==> config.mk <==
export PLATFORM = asap7
export DESIGN_NAME = console_arbiter
export DESIGN_NICKNAME = d
export VERILOG_FILES = /design/src/rtl/console_arbiter_pkg.sv /design/src/rtl/console_rx_fifo.sv /design/src/rtl/console_arbiter.sv
export SDC_FILE = /design/constraint.sdc
export NUM_CORES = 1
export LEC_CHECK = 0
export ABC_AREA = 1
export CAP_MARGIN = 10
export CORE_MARGIN = 1.5
export CORE_UTILIZATION = 35
export CORNER = BC
export CTS_CLUSTER_DIAMETER = 40
export DETAILED_ROUTE_END_ITERATION = 12
export DONT_BUFFER_PORTS = 1
export SYNTH_ARGS = -nofsm -noshare
export SYNTH_HDL_FRONTEND = slang
export SYNTH_HIERARCHICAL = 1
export SYNTH_MINIMUM_KEEP_SIZE = 0
export SYNTH_SLANG_ARGS = --single-unit
==> constraint.sdc <==
# times in ps, capacitances in fF
create_clock -name i_clk -period 440 [get_ports i_clk]
set_clock_uncertainty 5 [all_clocks]
set_input_delay 44 -clock i_clk [delete_from_list [all_inputs] [get_ports i_clk]]
set_output_delay 44 -clock i_clk [all_outputs]
set_load 2 [all_outputs]
==> src/rtl/console_arbiter_pkg.sv <==
// Shared types and constants for the console arbiter: FSM state encodings,
// transmit requester IDs and the default receive FIFO depth.
package console_arbiter_pkg;

  localparam int unsigned RX_DEPTH_DEFAULT = 4;

  // Requester IDs for the shared transmit channel
  localparam logic REQ_CPU  = 1'b0;
  localparam logic REQ_ECHO = 1'b1;

  typedef enum logic [1:0] {
    RxIdle    = 2'd0,
    RxAck     = 2'd1,
    RxWaitLow = 2'd2
  } rx_state_e;

  typedef enum logic {
    TxIdle = 1'b0,
    TxSend = 1'b1
  } tx_state_e;

  // Round-robin pick; i_last is the requester granted most recently.
  function automatic logic rr_pick(input logic i_cpu_pend, input logic i_echo_pend,
                                   input logic i_last);
    logic w_pick;
    if (i_cpu_pend && i_echo_pend) begin
      w_pick = (i_last == REQ_CPU) ? REQ_ECHO : REQ_CPU;
    end else if (i_cpu_pend) begin
      w_pick = REQ_CPU;
    end else begin
      w_pick = REQ_ECHO;
    end
    return w_pick;
  endfunction

endpackage

==> src/rtl/console_rx_fifo.sv <==
// Receive character FIFO: power-of-two depth, extra pointer bit distinguishes
// full from empty, head is read combinationally from storage.
module console_rx_fifo
  import console_arbiter_pkg::*;
#(
  parameter int unsigned DEPTH = RX_DEPTH_DEFAULT,
  parameter int unsigned WIDTH = 8
) (
  input  logic             i_clk,
  input  logic             i_rst_n,
  input  logic             i_push,
  input  logic [WIDTH-1:0] i_data,
  input  logic             i_pop,
  output logic [WIDTH-1:0] o_head,
  output logic             o_full,
  output logic             o_empty
);

  localparam int unsigned AW = $clog2(DEPTH);
  localparam logic [AW:0] FULL_COUNT = DEPTH[AW:0];
  localparam logic [AW:0] PTR_ONE    = (AW + 1)'(1);

  logic [WIDTH-1:0] r_mem [DEPTH];
  logic [AW:0]      r_wr_ptr;
  logic [AW:0]      r_rd_ptr;
  logic [AW:0]      w_count;
  logic             w_do_push;
  logic             w_do_pop;

  assign w_count   = r_wr_ptr - r_rd_ptr;
  assign o_full    = (w_count == FULL_COUNT);
  assign o_empty   = (w_count == '0);
  // Full is judged on the pre-pop count, so a pop never frees room in its own cycle
  assign w_do_push = i_push & ~o_full;
  assign w_do_pop  = i_pop & ~o_empty;
  assign o_head    = r_mem[r_rd_ptr[AW-1:0]];

  always_ff @(posedge i_clk or negedge i_rst_n) begin
    if (!i_rst_n) begin
      r_wr_ptr <= '0;
      r_rd_ptr <= '0;
      r_mem    <= '{default: '0};
    end else begin
      if (w_do_push) begin
        r_mem[r_wr_ptr[AW-1:0]] <= i_data;
        r_wr_ptr                <= r_wr_ptr + PTR_ONE;
      end
      if (w_do_pop) begin
        r_rd_ptr <= r_rd_ptr + PTR_ONE;
      end
    end
  end

endmodule

==> src/rtl/console_arbiter.sv <==
// Console I/O controller: 4-phase receive handshake into a small FIFO, and a
// round-robin shared transmit channel for CPU writes and hardware echo.
module console_arbiter
  import console_arbiter_pkg::*;
#(
  parameter int unsigned RX_DEPTH = RX_DEPTH_DEFAULT
) (
  input  logic       i_clk,
  input  logic       i_rst_n,
  input  logic [7:0] i_console_in,
  input  logic       i_console_in_valid,
  output logic       o_console_in_ack,
  output logic [7:0] o_console_out,
  output logic       o_console_out_valid,
  input  logic       i_console_out_ready,
  input  logic [7:0] i_tx_data,
  input  logic       i_tx_we,
  output logic       o_tx_busy,
  output logic [7:0] o_rx_data,
  output logic       o_rx_valid,
  input  logic       i_rx_re,
  input  logic       i_echo_en
);

  rx_state_e  r_rx_state;
  rx_state_e  w_rx_state_d;
  tx_state_e  r_tx_state;
  tx_state_e  w_tx_state_d;

  logic       w_push;
  logic       w_full;
  logic       w_empty;
  logic [7:0] w_head;

  logic       r_cpu_pend;
  logic [7:0] r_cpu_data;
  logic       r_echo_pend;
  logic [7:0] r_echo_data;
  logic       r_rr;
  logic       r_grant;
  logic       w_grant_d;
  logic [7:0] r_out_data;
  logic       w_tx_load;
  logic       w_tx_done;

  console_rx_fifo #(
    .DEPTH (RX_DEPTH),
    .WIDTH (8)
  ) u_rx_fifo (
    .i_clk   (i_clk),
    .i_rst_n (i_rst_n),
    .i_push  (w_push),
    .i_data  (i_console_in),
    .i_pop   (i_rx_re),
    .o_head  (w_head),
    .o_full  (w_full),
    .o_empty (w_empty)
  );

  always_comb begin
    w_rx_state_d = r_rx_state;
    w_push       = 1'b0;
    case (r_rx_state)
      RxIdle: begin
        if (i_console_in_valid && !w_full) begin
          w_push       = 1'b1;
          w_rx_state_d = RxAck;
        end
      end
      RxAck:     w_rx_state_d = RxWaitLow;
      RxWaitLow: begin
        if (!i_console_in_valid) begin
          w_rx_state_d = RxIdle;
        end
      end
      default:   w_rx_state_d = RxIdle;
    endcase
  end

  always_comb begin
    w_tx_state_d = r_tx_state;
    w_tx_load    = 1'b0;
    w_tx_done    = 1'b0;
    w_grant_d    = r_grant;
    case (r_tx_state)
      TxIdle: begin
        if (r_cpu_pend || r_echo_pend) begin
          w_tx_load    = 1'b1;
          w_grant_d    = rr_pick(r_cpu_pend, r_echo_pend, r_rr);
          w_tx_state_d = TxSend;
        end
      end
      TxSend: begin
        if (i_console_out_ready) begin
          w_tx_done    = 1'b1;
          w_tx_state_d = TxIdle;
        end
      end
      default: w_tx_state_d = TxIdle;
    endcase
  end

  always_ff @(posedge i_clk or negedge i_rst_n) begin
    if (!i_rst_n) begin
      r_rx_state <= RxIdle;
      r_tx_state <= TxIdle;
      r_grant    <= REQ_CPU;
      // Pretend echo was served last so the CPU wins the first tie
      r_rr       <= REQ_ECHO;
      r_out_data <= '0;
    end else begin
      r_rx_state <= w_rx_state_d;
      r_tx_state <= w_tx_state_d;
      if (w_tx_load) begin
        r_grant    <= w_grant_d;
        r_out_data <= (w_grant_d == REQ_CPU) ? r_cpu_data : r_echo_data;
      end
      if (w_tx_done) begin
        r_rr <= r_grant;
      end
    end
  end

  // Pends are only set from clear and only cleared from set, so set/clear never collide
  always_ff @(posedge i_clk or negedge i_rst_n) begin
    if (!i_rst_n) begin
      r_cpu_pend  <= 1'b0;
      r_cpu_data  <= '0;
      r_echo_pend <= 1'b0;
      r_echo_data <= '0;
    end else begin
      if (i_tx_we && !r_cpu_pend) begin
        r_cpu_pend <= 1'b1;
        r_cpu_data <= i_tx_data;
      end else if (w_tx_done && (r_grant == REQ_CPU)) begin
        r_cpu_pend <= 1'b0;
      end
      if (w_push && i_echo_en && !r_echo_pend) begin
        r_echo_pend <= 1'b1;
        r_echo_data <= i_console_in;
      end else if (w_tx_done && (r_grant == REQ_ECHO)) begin
        r_echo_pend <= 1'b0;
      end
    end
  end

  assign o_console_in_ack    = (r_rx_state == RxAck);
  assign o_console_out       = r_out_data;
  assign o_console_out_valid = (r_tx_state == TxSend);
  assign o_tx_busy           = r_cpu_pend;
  assign o_rx_data           = w_head;
  assign o_rx_valid          = ~w_empty;

endmodule

==> asap7_excerpts/config.mk <==
# Excerpt of asap7/config.mk
# The design's config.mk overrides what is set with ?=.
export DONT_USE_CELLS          = *x1p*_ASAP7* *xp*_ASAP7*
export DONT_USE_CELLS          += SDF* ICG*
export MIN_ROUTING_LAYER       ?= M2
export MIN_CLK_ROUTING_LAYER   ?= M4
export MAX_ROUTING_LAYER       ?= M7
==> asap7_excerpts/tech.lef <==
# Excerpt of asap7/lef/asap7_tech_1x_201209.lef
LAYER M1
  TYPE ROUTING ;
  DIRECTION VERTICAL ;
  PITCH 0.036 ;
  WIDTH 0.018 ;
END M1
LAYER M2
  TYPE ROUTING ;
  DIRECTION HORIZONTAL ;
  WIDTH 0.018 ;
  PITCH 0.045 0.036 ;
END M2
LAYER M3
  TYPE ROUTING ;
  DIRECTION VERTICAL ;
  PITCH 0.036 ;
  WIDTH 0.018 ;
END M3
LAYER M4
  TYPE ROUTING ;
  DIRECTION HORIZONTAL ;
  PITCH 0.048 ;
  WIDTH 0.024 ;
END M4
LAYER M5
  TYPE ROUTING ;
  DIRECTION VERTICAL ;
  PITCH 0.048 ;
  WIDTH 0.024 ;
END M5
LAYER M6
  TYPE ROUTING ;
  DIRECTION HORIZONTAL ;
  PITCH 0.064 ;
  WIDTH 0.032 ;
END M6
LAYER M7
  TYPE ROUTING ;
  DIRECTION VERTICAL ;
  PITCH 0.064 ;
  WIDTH 0.032 ;
  TYPE ROUTING ;
  DIRECTION VERTICAL ;
END M7
# Excerpt of asap7/lef/asap7sc7p5t_28_R_1x_220121a.lef
SITE asap7sc7p5t
  CLASS CORE ;
  SIZE 0.054 BY 0.270 ;
END asap7sc7p5t
==> asap7_excerpts/setRC.tcl <==
# Excerpt of asap7/setRC.tcl
# kohm/um and fF/um, for estimates until the routed wires are extracted.
set_layer_rc -layer M2 -resistance 4.62311E-02 -capacitance 1.84542E-01
set_layer_rc -layer M3 -resistance 3.63251E-02 -capacitance 1.53955E-01
set_layer_rc -layer M4 -resistance 2.03083E-02 -capacitance 1.89434E-01
set_layer_rc -layer M5 -resistance 1.93005E-02 -capacitance 1.71593E-01
set_layer_rc -layer M6 -resistance 1.18619E-02 -capacitance 1.76146E-01
set_layer_rc -layer M7 -resistance 1.25311E-02 -capacitance 1.47030E-01
set_wire_rc -signal -resistance 3.23151E-02 -capacitance 1.73323E-01
set_wire_rc -clock -resistance 5.13971E-02 -capacitance 1.44549E-01
==> asap7_excerpts/cells.lib <==
/* Parts of the Liberty data used for synthesis and timing (excerpt, values as in the source).
   Cells: for some kinds of gate, the type with the most total area after synthesis. It also covers
   part of the worst setup path after layout. Delay tables are given for some arcs of that path, cut
   to the rows and columns near its slews and loads. Where several tables fit an arc's edges, the
   slowest sets its delay; tables that set no delay on this path are left out. Further tables are
   examples, with their first few index points only. All files have the units and conditions of the
   first. Other cells, attributes and tables are omitted. */
/* asap7/lib/NLDM/asap7sc7p5t_AO_RVT_FF_nldm_211120.lib.gz */
library (asap7sc7p5t_AO_RVT_FF_nldm_211120) {
  delay_model : table_lookup;
  capacitive_load_unit (1,ff);
  leakage_power_unit : "1pW";
  time_unit : "1ps";
  voltage_unit : "1V";
  nom_temperature : 0;
  nom_voltage : 0.77;
  operating_conditions (PVT_0P77V_0C) {
    process : 1;
    temperature : 0;
    voltage : 0.77;
  }
  lu_table_template (delay_template_7x7_x1) {
    variable_1 : input_net_transition;
    variable_2 : total_output_net_capacitance;
  }
  cell (AOI21x1_ASAP7_75t_R) {
    area : 0.11664;
    pin (Y) {
      direction : output;
      function : "(!A1 * !B) + (!A2 * !B)";
      timing () {
        related_pin : "A1";
        timing_sense : negative_unate;
        timing_type : combinational;
        cell_fall (delay_template_7x7_x1) {
          index_1 ("10, 20, 40");
          index_2 ("2.88, 5.76");
          values ( \
            "12.1756, 17.986", \
            "15.1407, 21.0177", \
            "19.315, 26.7816" \
          );
        }
      }
    }
    pin (A1) {
      direction : input;
      capacitance : 1.23979;
      rise_capacitance : 1.22328;
      fall_capacitance : 1.23979;
    }
    pin (A2) {
      direction : input;
      capacitance : 1.08977;
      rise_capacitance : 1.08884;
      fall_capacitance : 1.08977;
    }
    pin (B) {
      direction : input;
      capacitance : 1.24162;
      rise_capacitance : 1.24162;
      fall_capacitance : 1.23913;
    }
  }
}
/* asap7/lib/NLDM/asap7sc7p5t_INVBUF_RVT_FF_nldm_220122.lib.gz */
library (asap7sc7p5t_INVBUF_RVT_FF_nldm_211120) {
  lu_table_template (delay_template_7x7_x1) {
    variable_1 : input_net_transition;
    variable_2 : total_output_net_capacitance;
  }
  cell (BUFx3_ASAP7_75t_R) {
    area : 0.08748;
    pin (Y) {
      direction : output;
      function : "A";
      timing () {
        related_pin : "A";
        timing_sense : positive_unate;
        timing_type : combinational;
        cell_rise (delay_template_7x7_x1) {
          index_1 ("5, 10, 20, 40");
          index_2 ("2.88, 5.76, 11.52");
          values ( \
            "13.2707, 16.1685, 21.4832", \
            "14.7776, 17.6644, 22.9715", \
            "17.495, 20.3944, 25.6585", \
            "21.1285, 24.0605, 29.4169" \
          );
        }
      }
    }
    pin (A) {
      direction : input;
      capacitance : 0.693513;
      rise_capacitance : 0.693366;
      fall_capacitance : 0.693513;
    }
  }
  cell (INVx1_ASAP7_75t_R) {
    area : 0.04374;
    leakage_power () {
      value : 32.6162;
    }
    pin (Y) {
      direction : output;
      function : "!A";
    }
    pin (A) {
      direction : input;
      capacitance : 0.683716;
      rise_capacitance : 0.683678;
      fall_capacitance : 0.683716;
    }
  }
}
/* asap7/lib/NLDM/asap7sc7p5t_OA_RVT_FF_nldm_211120.lib.gz */
library (asap7sc7p5t_OA_RVT_FF_nldm_211120) {
  cell (OAI21x1_ASAP7_75t_R) {
    area : 0.11664;
    leakage_power () {
      value : 91.5746;
    }
    pin (Y) {
      direction : output;
      function : "(!A1 * !A2) + (!B)";
    }
    pin (A1) {
      direction : input;
      capacitance : 1.23921;
      rise_capacitance : 1.23921;
      fall_capacitance : 1.22492;
    }
    pin (A2) {
      direction : input;
      capacitance : 1.07892;
      rise_capacitance : 1.07761;
      fall_capacitance : 1.07892;
    }
    pin (B) {
      direction : input;
      capacitance : 1.37889;
      rise_capacitance : 1.37827;
      fall_capacitance : 1.37889;
    }
  }
}
/* asap7/lib/NLDM/asap7sc7p5t_SIMPLE_RVT_FF_nldm_211120.lib.gz */
library (asap7sc7p5t_SIMPLE_RVT_FF_nldm_250407) {
  lu_table_template (delay_template_7x7) {
    variable_1 : input_net_transition;
    variable_2 : total_output_net_capacitance;
  }
  cell (NAND2x2_ASAP7_75t_R) {
    area : 0.1458;
    pin (Y) {
      direction : output;
      function : "(!A) + (!B)";
      timing () {
        related_pin : "B";
        timing_sense : negative_unate;
        timing_type : combinational;
        cell_fall (delay_template_7x7) {
          index_1 ("10, 20, 40");
          index_2 ("1.44, 2.88");
          values ( \
            "6.33679, 8.18775", \
            "7.66387, 10.1078", \
            "9.16517, 12.4305" \
          );
        }
      }
    }
    pin (A) {
      direction : input;
      capacitance : 2.09909;
      rise_capacitance : 2.09909;
      fall_capacitance : 2.03619;
    }
    pin (B) {
      direction : input;
      capacitance : 2.22176;
      rise_capacitance : 2.21795;
      fall_capacitance : 2.22176;
    }
  }
  cell (NAND3x1_ASAP7_75t_R) {
    area : 0.16038;
    cell_leakage_power : 109.163;
    leakage_power () {
      value : 109.163;
    }
    pin (Y) {
      direction : output;
      function : "(!A) + (!B) + (!C)";
    }
    pin (A) {
      direction : input;
      capacitance : 1.42068;
      rise_capacitance : 1.41627;
      fall_capacitance : 1.42068;
    }
    pin (B) {
      direction : input;
      capacitance : 1.38196;
      rise_capacitance : 1.38196;
      fall_capacitance : 1.33708;
    }
    pin (C) {
      direction : input;
      capacitance : 1.33341;
      rise_capacitance : 1.33341;
      fall_capacitance : 1.28371;
    }
  }
  cell (NOR2x1_ASAP7_75t_R) {
    area : 0.08748;
    pin (Y) {
      direction : output;
      function : "(!A * !B)";
      timing () {
        related_pin : "B";
        timing_sense : negative_unate;
        timing_type : combinational;
        cell_fall (delay_template_7x7) {
          index_1 ("10, 20, 40");
          index_2 ("2.88, 5.76, 11.52");
          values ( \
            "12.5792, 19.3799, 32.7821", \
            "15.6103, 22.5113, 35.9617", \
            "20.0074, 28.5541, 42.3803" \
          );
        }
      }
    }
    pin (A) {
      direction : input;
      capacitance : 1.08944;
      rise_capacitance : 1.05275;
      fall_capacitance : 1.08944;
    }
    pin (B) {
      direction : input;
      capacitance : 1.10419;
      rise_capacitance : 1.10419;
      fall_capacitance : 1.10223;
    }
  }
  cell (XNOR2x1_ASAP7_75t_R) {
    area : 0.17496;
    pin (Y) {
      direction : output;
      function : "(A * B) + (!A * !B)";
      timing () {
        related_pin : "B";
        timing_sense : positive_unate;
        timing_type : combinational;
        when : "A";
        cell_fall (delay_template_7x7) {
          index_1 ("20, 40, 80");
          index_2 ("2.88, 5.76, 11.52");
          values ( \
            "22.3421, 28.3124, 39.9252", \
            "26.6843, 32.6886, 44.311", \
            "32.7527, 38.7506, 50.395" \
          );
        }
      }
    }
    pin (A) {
      direction : input;
      capacitance : 1.68122;
      rise_capacitance : 1.63658;
      fall_capacitance : 1.68122;
    }
    pin (B) {
      direction : input;
      capacitance : 1.69924;
      rise_capacitance : 1.68495;
      fall_capacitance : 1.69924;
    }
  }
}
/* asap7/lib/NLDM/asap7sc7p5t_SEQ_RVT_FF_nldm_220123.lib */
library (asap7sc7p5t_SEQ_RVT_FF_nldm_220123) {
  lu_table_template (delay_template_7x7) {
    variable_1 : input_net_transition;
    variable_2 : total_output_net_capacitance;
  }
  power_lut_template (passive_power_template_7x1) {
    variable_1 : input_transition_time;
  }
  cell (DFFASRHQNx1_ASAP7_75t_R) {
    area : 0.37908;
    leakage_power () {
      value : 190.671;
    }
    pin (QN) {
      direction : output;
      function : "IQN";
      timing () {
        related_pin : "CLK";
        timing_sense : non_unate;
        timing_type : rising_edge;
        cell_rise (delay_template_7x7) {
          index_1 ("10, 20");
          index_2 ("0.72, 1.44, 2.88");
          values ( \
            "38.459, 42.001, 47.8334", \
            "41.1668, 44.7092, 50.5411" \
          );
        }
      }
    }
    pin (CLK) {
      direction : input;
      capacitance : 0.503152;
      rise_capacitance : 0.503152;
      fall_capacitance : 0.502958;
      internal_power () {
        when : "(!D * !RESETN * !SETN * !QN)";
        rise_power (passive_power_template_7x1) {
          index_1 ("5, 10");
          values ( \
            "0.3345, 0.32966" \
          );
        }
      }
    }
    pin (D) {
      direction : input;
      capacitance : 0.623429;
      rise_capacitance : 0.623429;
      fall_capacitance : 0.620511;
    }
    pin (RESETN) {
      direction : input;
      capacitance : 0.802909;
      rise_capacitance : 0.802909;
      fall_capacitance : 0.800303;
    }
    pin (SETN) {
      direction : input;
      capacitance : 1.16446;
      rise_capacitance : 1.16211;
      fall_capacitance : 1.16446;
    }
    ff (IQN,IQNN) {
      clear : "!SETN";
      clocked_on : "CLK";
      next_state : "!D";
      preset : "!RESETN";
    }
  }
}
## The excerpt's cells in the synthesized netlist

Cells by type:

| cell | number | area (um^2) |
|---|---|---|
| DFFASRHQNx1 | 69 | 26.157 |
| OAI21x1 | 55 | 6.415 |
| NAND3x1 | 34 | 5.453 |
| NAND2x2 | 35 | 5.103 |
| INVx1 | 73 | 3.193 |
| NOR2x1 | 27 | 2.362 |
| AOI21x1 | 4 | 0.467 |
| BUFx3 | 2 | 0.175 |
| XNOR2x1 | 1 | 0.175 |
| types not in the excerpt (21) | 133 | 14.493 |
| total | 433 | 63.992 |

## Worst setup path after layout, arc by arc

Extracted parasitics: loads include the wires, and delays are computed at the effective capacitance, not at the whole load.

| launch | value |
|---|---|
| path kind | register -> register |
| clock arrival at the launching flip-flop | 47.2 ps |

Arcs:

| cell | pins | edges | wire delay to the input (ps) | input slew (ps) | fanout | load (fF) | arc delay (ps) | arrival at the output (ps) |
|---|---|---|---|---|---|---|---|---|
| DFFASRHQNx1 | CLK to QN | rise to rise | 0.0 | 17.2 | 1 | 0.72 | 40.4 | 87.6 |
| BUFx3 | A to Y | rise to rise | 0.0 | 13.0 | 12 | 9.93 | 21.8 | 109.5 |
| INVx1 | A to Y | rise to fall | 1.2 | 24.3 | 11 | 11.10 | 34.3 | 145.1 |
| NAND2x2 | B to Y | fall to rise | 1.4 | 60.7 | 2 | 2.43 | 18.9 | 165.3 |
| AOI21x1 | A1 to Y | rise to fall | 0.1 | 23.3 | 2 | 3.60 | 17.3 | 182.7 |
| XNOR2x1 | B to Y | fall to fall | 0.3 | 23.5 | 3 | 3.60 | 24.4 | 207.4 |
| NOR2x1 | B to Y | fall to rise | 0.4 | 23.5 | 2 | 1.91 | 13.9 | 221.7 |
| INVx1 | A to Y | rise to fall | 0.1 | 18.4 | 1 | 1.11 | 8.6 | 230.4 |
| NAND2x1 | B to Y | fall to rise | 0.1 | 10.2 | 2 | 2.28 | 12.2 | 242.8 |
| NOR2x1 | B to Y | rise to fall | 0.1 | 18.7 | 11 | 8.76 | 28.5 | 271.3 |
| INVx1 | A to Y | fall to rise | 0.5 | 51.1 | 1 | 1.32 | 16.1 | 287.9 |
| AOI21x1 | B to Y | rise to fall | 0.1 | 19.5 | 1 | 1.43 | 10.1 | 298.2 |
| BUFx6f | A to Y | fall to fall | 0.1 | 13.5 | 36 | 56.86 | 20.8 | 319.1 |
| NAND3x1 | A to Y | fall to rise | 35.7 | 118.6 | 1 | 2.42 | 35.3 | 390.0 |
| NAND2x2 | B to Y | rise to fall | 0.2 | 39.5 | 1 | 0.73 | 7.5 | 397.8 |

| at the end point | value |
|---|---|
| arrival | 397.9 ps |
| data required time | 477.4 ps |
| setup slack | 79.5 ps |

==> results.json <==
{
  "cts.repair.resized": 0,
  "cp-end-kind": "flip-flop",
  "critPathLaunchType": "flip-flop",
  "timing.final.max_slew_violations": 0,
  "placement_rows": 49,
  "rsz0062_at_grt": "no",
  "worstPathMaxFanout": 36,
  "seqCellArea_um2": 26.16,
  "clk_pin_slew_ps": 17,
  "power.share.combinational_pct": 60.0,
  "routed-wl-m4_um": 102,
  "drtPass1Iterations": 4,
  "max_rail_drop_vdd_mv": 6.078,
  "design.die.area_um2": 272.9,
  "setup_viol": 0,
  "final.period_utilization_pct": 81.92,
  "m3_wirelength_um": 628,
  "wire_length_of_the_first_global_routing_pass_um": 1963,
  "period_minus_slack_ps": 360.5,
  "hp-class": "in -> reg",
  "total_routed_wire_length_on_the_m2_layer_um": 441,
  "worstSkewPairLatency_ps": 48,
  "clockRootBuffer": "BUFx4_ASAP7_75t_R",
  "fillCellCount": 895,
  "tritoncts.num_buffers": 9,
  "via_per_inst": 6.245,
  "syn-mean-instance-area_um2": 0.1478,
  "drc": 0,
  "drive_gt1_share_pct": 25.05,
  "floorplan.initialDensity_pct": 35.83,
  "post_synth_main_area_contributors": "DFFASRHQNx1_ASAP7_75t_R, OAI21x1_ASAP7_75t_R, NAND3x1_ASAP7_75t_R",
  "global_route_total_usage_across_every_layer_pct": 5.808,
  "fp.coreArea_um2": 178.6,
  "seqPwrFrac_pct": 29.5,
  "ant_nets": 0,
  "setup_total_negative_slack_ps": 0,
  "io_buffers": 0,
  "diodes": 0,
  "commonest_non_fill_non_tap_cells_in_the_layout": "INVx1_ASAP7_75t_R, DFFASRHQNx1_ASAP7_75t_R, TIEHIx1_ASAP7_75t_R",
  "ctsHtreeMaxLevel": 3,
  "grt_max_degree": 70,
  "synth.yosys.seq_area_share_pct": 40.87,
  "postSynthCellCount": 433,
  "cp.required_ps": 477,
  "routed_wirelength_um": 1213,
  "place_hpwl_um": 878.9,
  "areaGrowthSynthToFinish_pct": 10.39,
  "die_width_um": 16.52,
  "worstPathArrival_ps": 398,
  "detailedRoute.firstIterationViolations": 42,
  "synthDominantCellAreaShare_pct": 40.87,
  "finish.net_count": 537,
  "max_cap_viol_count": 0,
  "routed_wire_length_per_instance_um": 1.966,
  "clockBufferDepth": 2,
  "final_common_cell": "INVx1_ASAP7_75t_R",
  "internal_power_w": 0.0008092,
  "multiInputGateArea_um2": 30.95,
  "netSwitchingFraction_pct": 49.30,
  "yosys_warnings": 33,
  "synth-seq-cells": 69,
  "postCtsSetupRepairBufs": 0,
  "final_core_utilization_pct": 39.55,
  "timing_hold_violations_final": 0,
  "fp.dieH_um": 16.52,
  "power_density_mw_per_mm2": 22590,
  "maxClockFrequency_ghz": 2.774,
  "netlist_area_um2": 63.99,
  "worst-r2r-setup-slack_ps": 80,
  "synth_cell_type_count": 30,
  "static-leakage-power_nw": 32.03,
  "critical_path_class": "reg -> reg",
  "grt_pass1_vias": 3685,
  "detailroute.via_count": 3853,
  "cts_tree": "built",
  "outcome": "complete, no violations",
  "cts_sinks": 69,
  "grt-ovfl-total": 0,
  "worst-slew-pin-transition_ps": 242.0,
  "i_o_pin_count": 43,
  "net_switching_power_w": 0.0007868,
  "place.gp.congestion": 0.5732,
  "slew_headroom_pct": 24.37,
  "synth_area_leader_cell": "DFFASRHQNx1_ASAP7_75t_R",
  "share_clk_of_total_power_pct": 10.5
}
## registers in the layout (all words and copies together) (netlist names), 2 cells and up
register	flops
r_rx_state	2
o_console_out	8
u_rx_fifo/r_rd_ptr	3
u_rx_fifo/r_mem	32
u_rx_fifo/r_wr_ptr	3
r_echo_data	8
r_cpu_data	8
## kinds of logic (layout without fill, tap and decap cells)
kind of cell / after synthesis / after routing / synth area share (%)
AOI/OAI and AO/OA: 113 / 113 / 19.59
xor gates and xnor gates: 8 / 8 / 2.051
and+or+nand+nor: 134 / 134 / 26.73
buffers and inverters: 107 / 126 / 10.62
other: 2 / 69 / 0.1367
DFF: 69 / 69 / 40.87
## cell usage after synthesis
cell type                number
OA21x2_ASAP7_75t_R           25
INVx3_ASAP7_75t_R             3
AOI21x1_ASAP7_75t_R           4
AO22x1_ASAP7_75t_R            1
AO221x1_ASAP7_75t_R           8
INVx4_ASAP7_75t_R             1
INVx1_ASAP7_75t_R            73
NAND2x2_ASAP7_75t_R          35
AND3x1_ASAP7_75t_R            8
BUFx2_ASAP7_75t_R            12
OAI21x1_ASAP7_75t_R          55
BUFx6f_ASAP7_75t_R            5
NAND3x1_ASAP7_75t_R          34
AO21x1_ASAP7_75t_R           19
AND2x2_ASAP7_75t_R            4
TIEHIx1_ASAP7_75t_R           2
BUFx3_ASAP7_75t_R             2
XOR2x1_ASAP7_75t_R            1
NOR2x2_ASAP7_75t_R            6
INVx2_ASAP7_75t_R             6
NOR2x1_ASAP7_75t_R           27
NOR3x1_ASAP7_75t_R            7
AO22x2_ASAP7_75t_R            1
DFFASRHQNx1_ASAP7_75t_R      69
XNOR2x1_ASAP7_75t_R           1
INVx6_ASAP7_75t_R             1
NAND2x1_ASAP7_75t_R          13
BUFx12f_ASAP7_75t_R           4
XOR2x2_ASAP7_75t_R            4
XNOR2x2_ASAP7_75t_R           2
## area by class of cell
class | instances | share of cell area, %
well taps | 98 | 4.045
clock buffers | 11 | 1.796
inverters | 84 | 5.614
clock inverters | 5 | 0.5779
flip-flops and latches | 69 | 37.03
multi-input cells | 255 | 43.82
tie cells | 69 | 4.272
repair buffers | 26 | 2.848
## critical path, stage by stage, from the launching register on
cell                     delay (ps)
DFFASRHQNx1_ASAP7_75t_R          40
BUFx3_ASAP7_75t_R                22
INVx1_ASAP7_75t_R                34
NAND2x2_ASAP7_75t_R              19
AOI21x1_ASAP7_75t_R              17
XNOR2x1_ASAP7_75t_R              24
NOR2x1_ASAP7_75t_R               14
INVx1_ASAP7_75t_R                 9
NAND2x1_ASAP7_75t_R              12
NOR2x1_ASAP7_75t_R               28
INVx1_ASAP7_75t_R                16
AOI21x1_ASAP7_75t_R              10
BUFx6f_ASAP7_75t_R               21
NAND3x1_ASAP7_75t_R              35
NAND2x2_ASAP7_75t_R               8
## final timing paths
kind,to,cells after the start,startpoint
worst min-delay path,r_cpu_data[6],2,i_tx_data[6]
worst min register to register,r_rr,1,r_rr
worst max-delay path,u_rx_fifo/r_mem[30],14,u_rx_fifo/r_rd_ptr[0]
min in group asynchronous,o_console_out[0],1,i_rst_n
worst max register to register,u_rx_fifo/r_mem[30],14,u_rx_fifo/r_rd_ptr[0]
max in group asynchronous,r_rr,1,i_rst_n
## layer usage
metal | up-vias | track usage [%] | share of wire [%]
M7 | - | 0 | 0
M6 | 0 | 0 | 0
M5 | 0 | 1.601 | 3.4
M4 | 31 | 2.481 | 8.4
M3 | 157 | 11.97 | 52
M2 | 2203 | 12.20 | 36
M1 | 1462 | - | -
## through the flow
step	std cells	total power, W	hold WS (ps)	instance area, um^2	worst slack, ps
after floorplan	500	0.001409	13.21	66.92	163.6
after global placement	579	0.001418	27.13	67.36	107.4
after detailed placement	579	0.001427	28.38	67.36	103.2
after CTS	615	0.001605	0.7902	70.49	99.33
after global routing	617	0.001660	0.1794	70.64	69.84
final	617	0.001596	3.365	70.64	79.53
## power by group through the flow
| stage | combinational (W) | sequential (W) | clock, W |
|---|---|---|---|
| final | 0.000958 | 0.000471 | 0.000168 |
| after global routing | 0.00101 | 0.000477 | 0.000177 |
| after CTS | 0.000964 | 0.000472 | 0.000170 |
| after detailed placement | 0.000950 | 0.000477 | 0 |
| after global placement | 0.000942 | 0.000476 | 0 |
| after floorplan | 0.000951 | 0.000458 | 0 |
## repair_timing
item / 4_1_cts / 5_1_grt
endpoints found under the hold margin: 114 / 2
hold buffers: 20 / 2
setup endpoints to repair: 0 / 0
No activity file was read; power rests on OpenSTA's default activity.
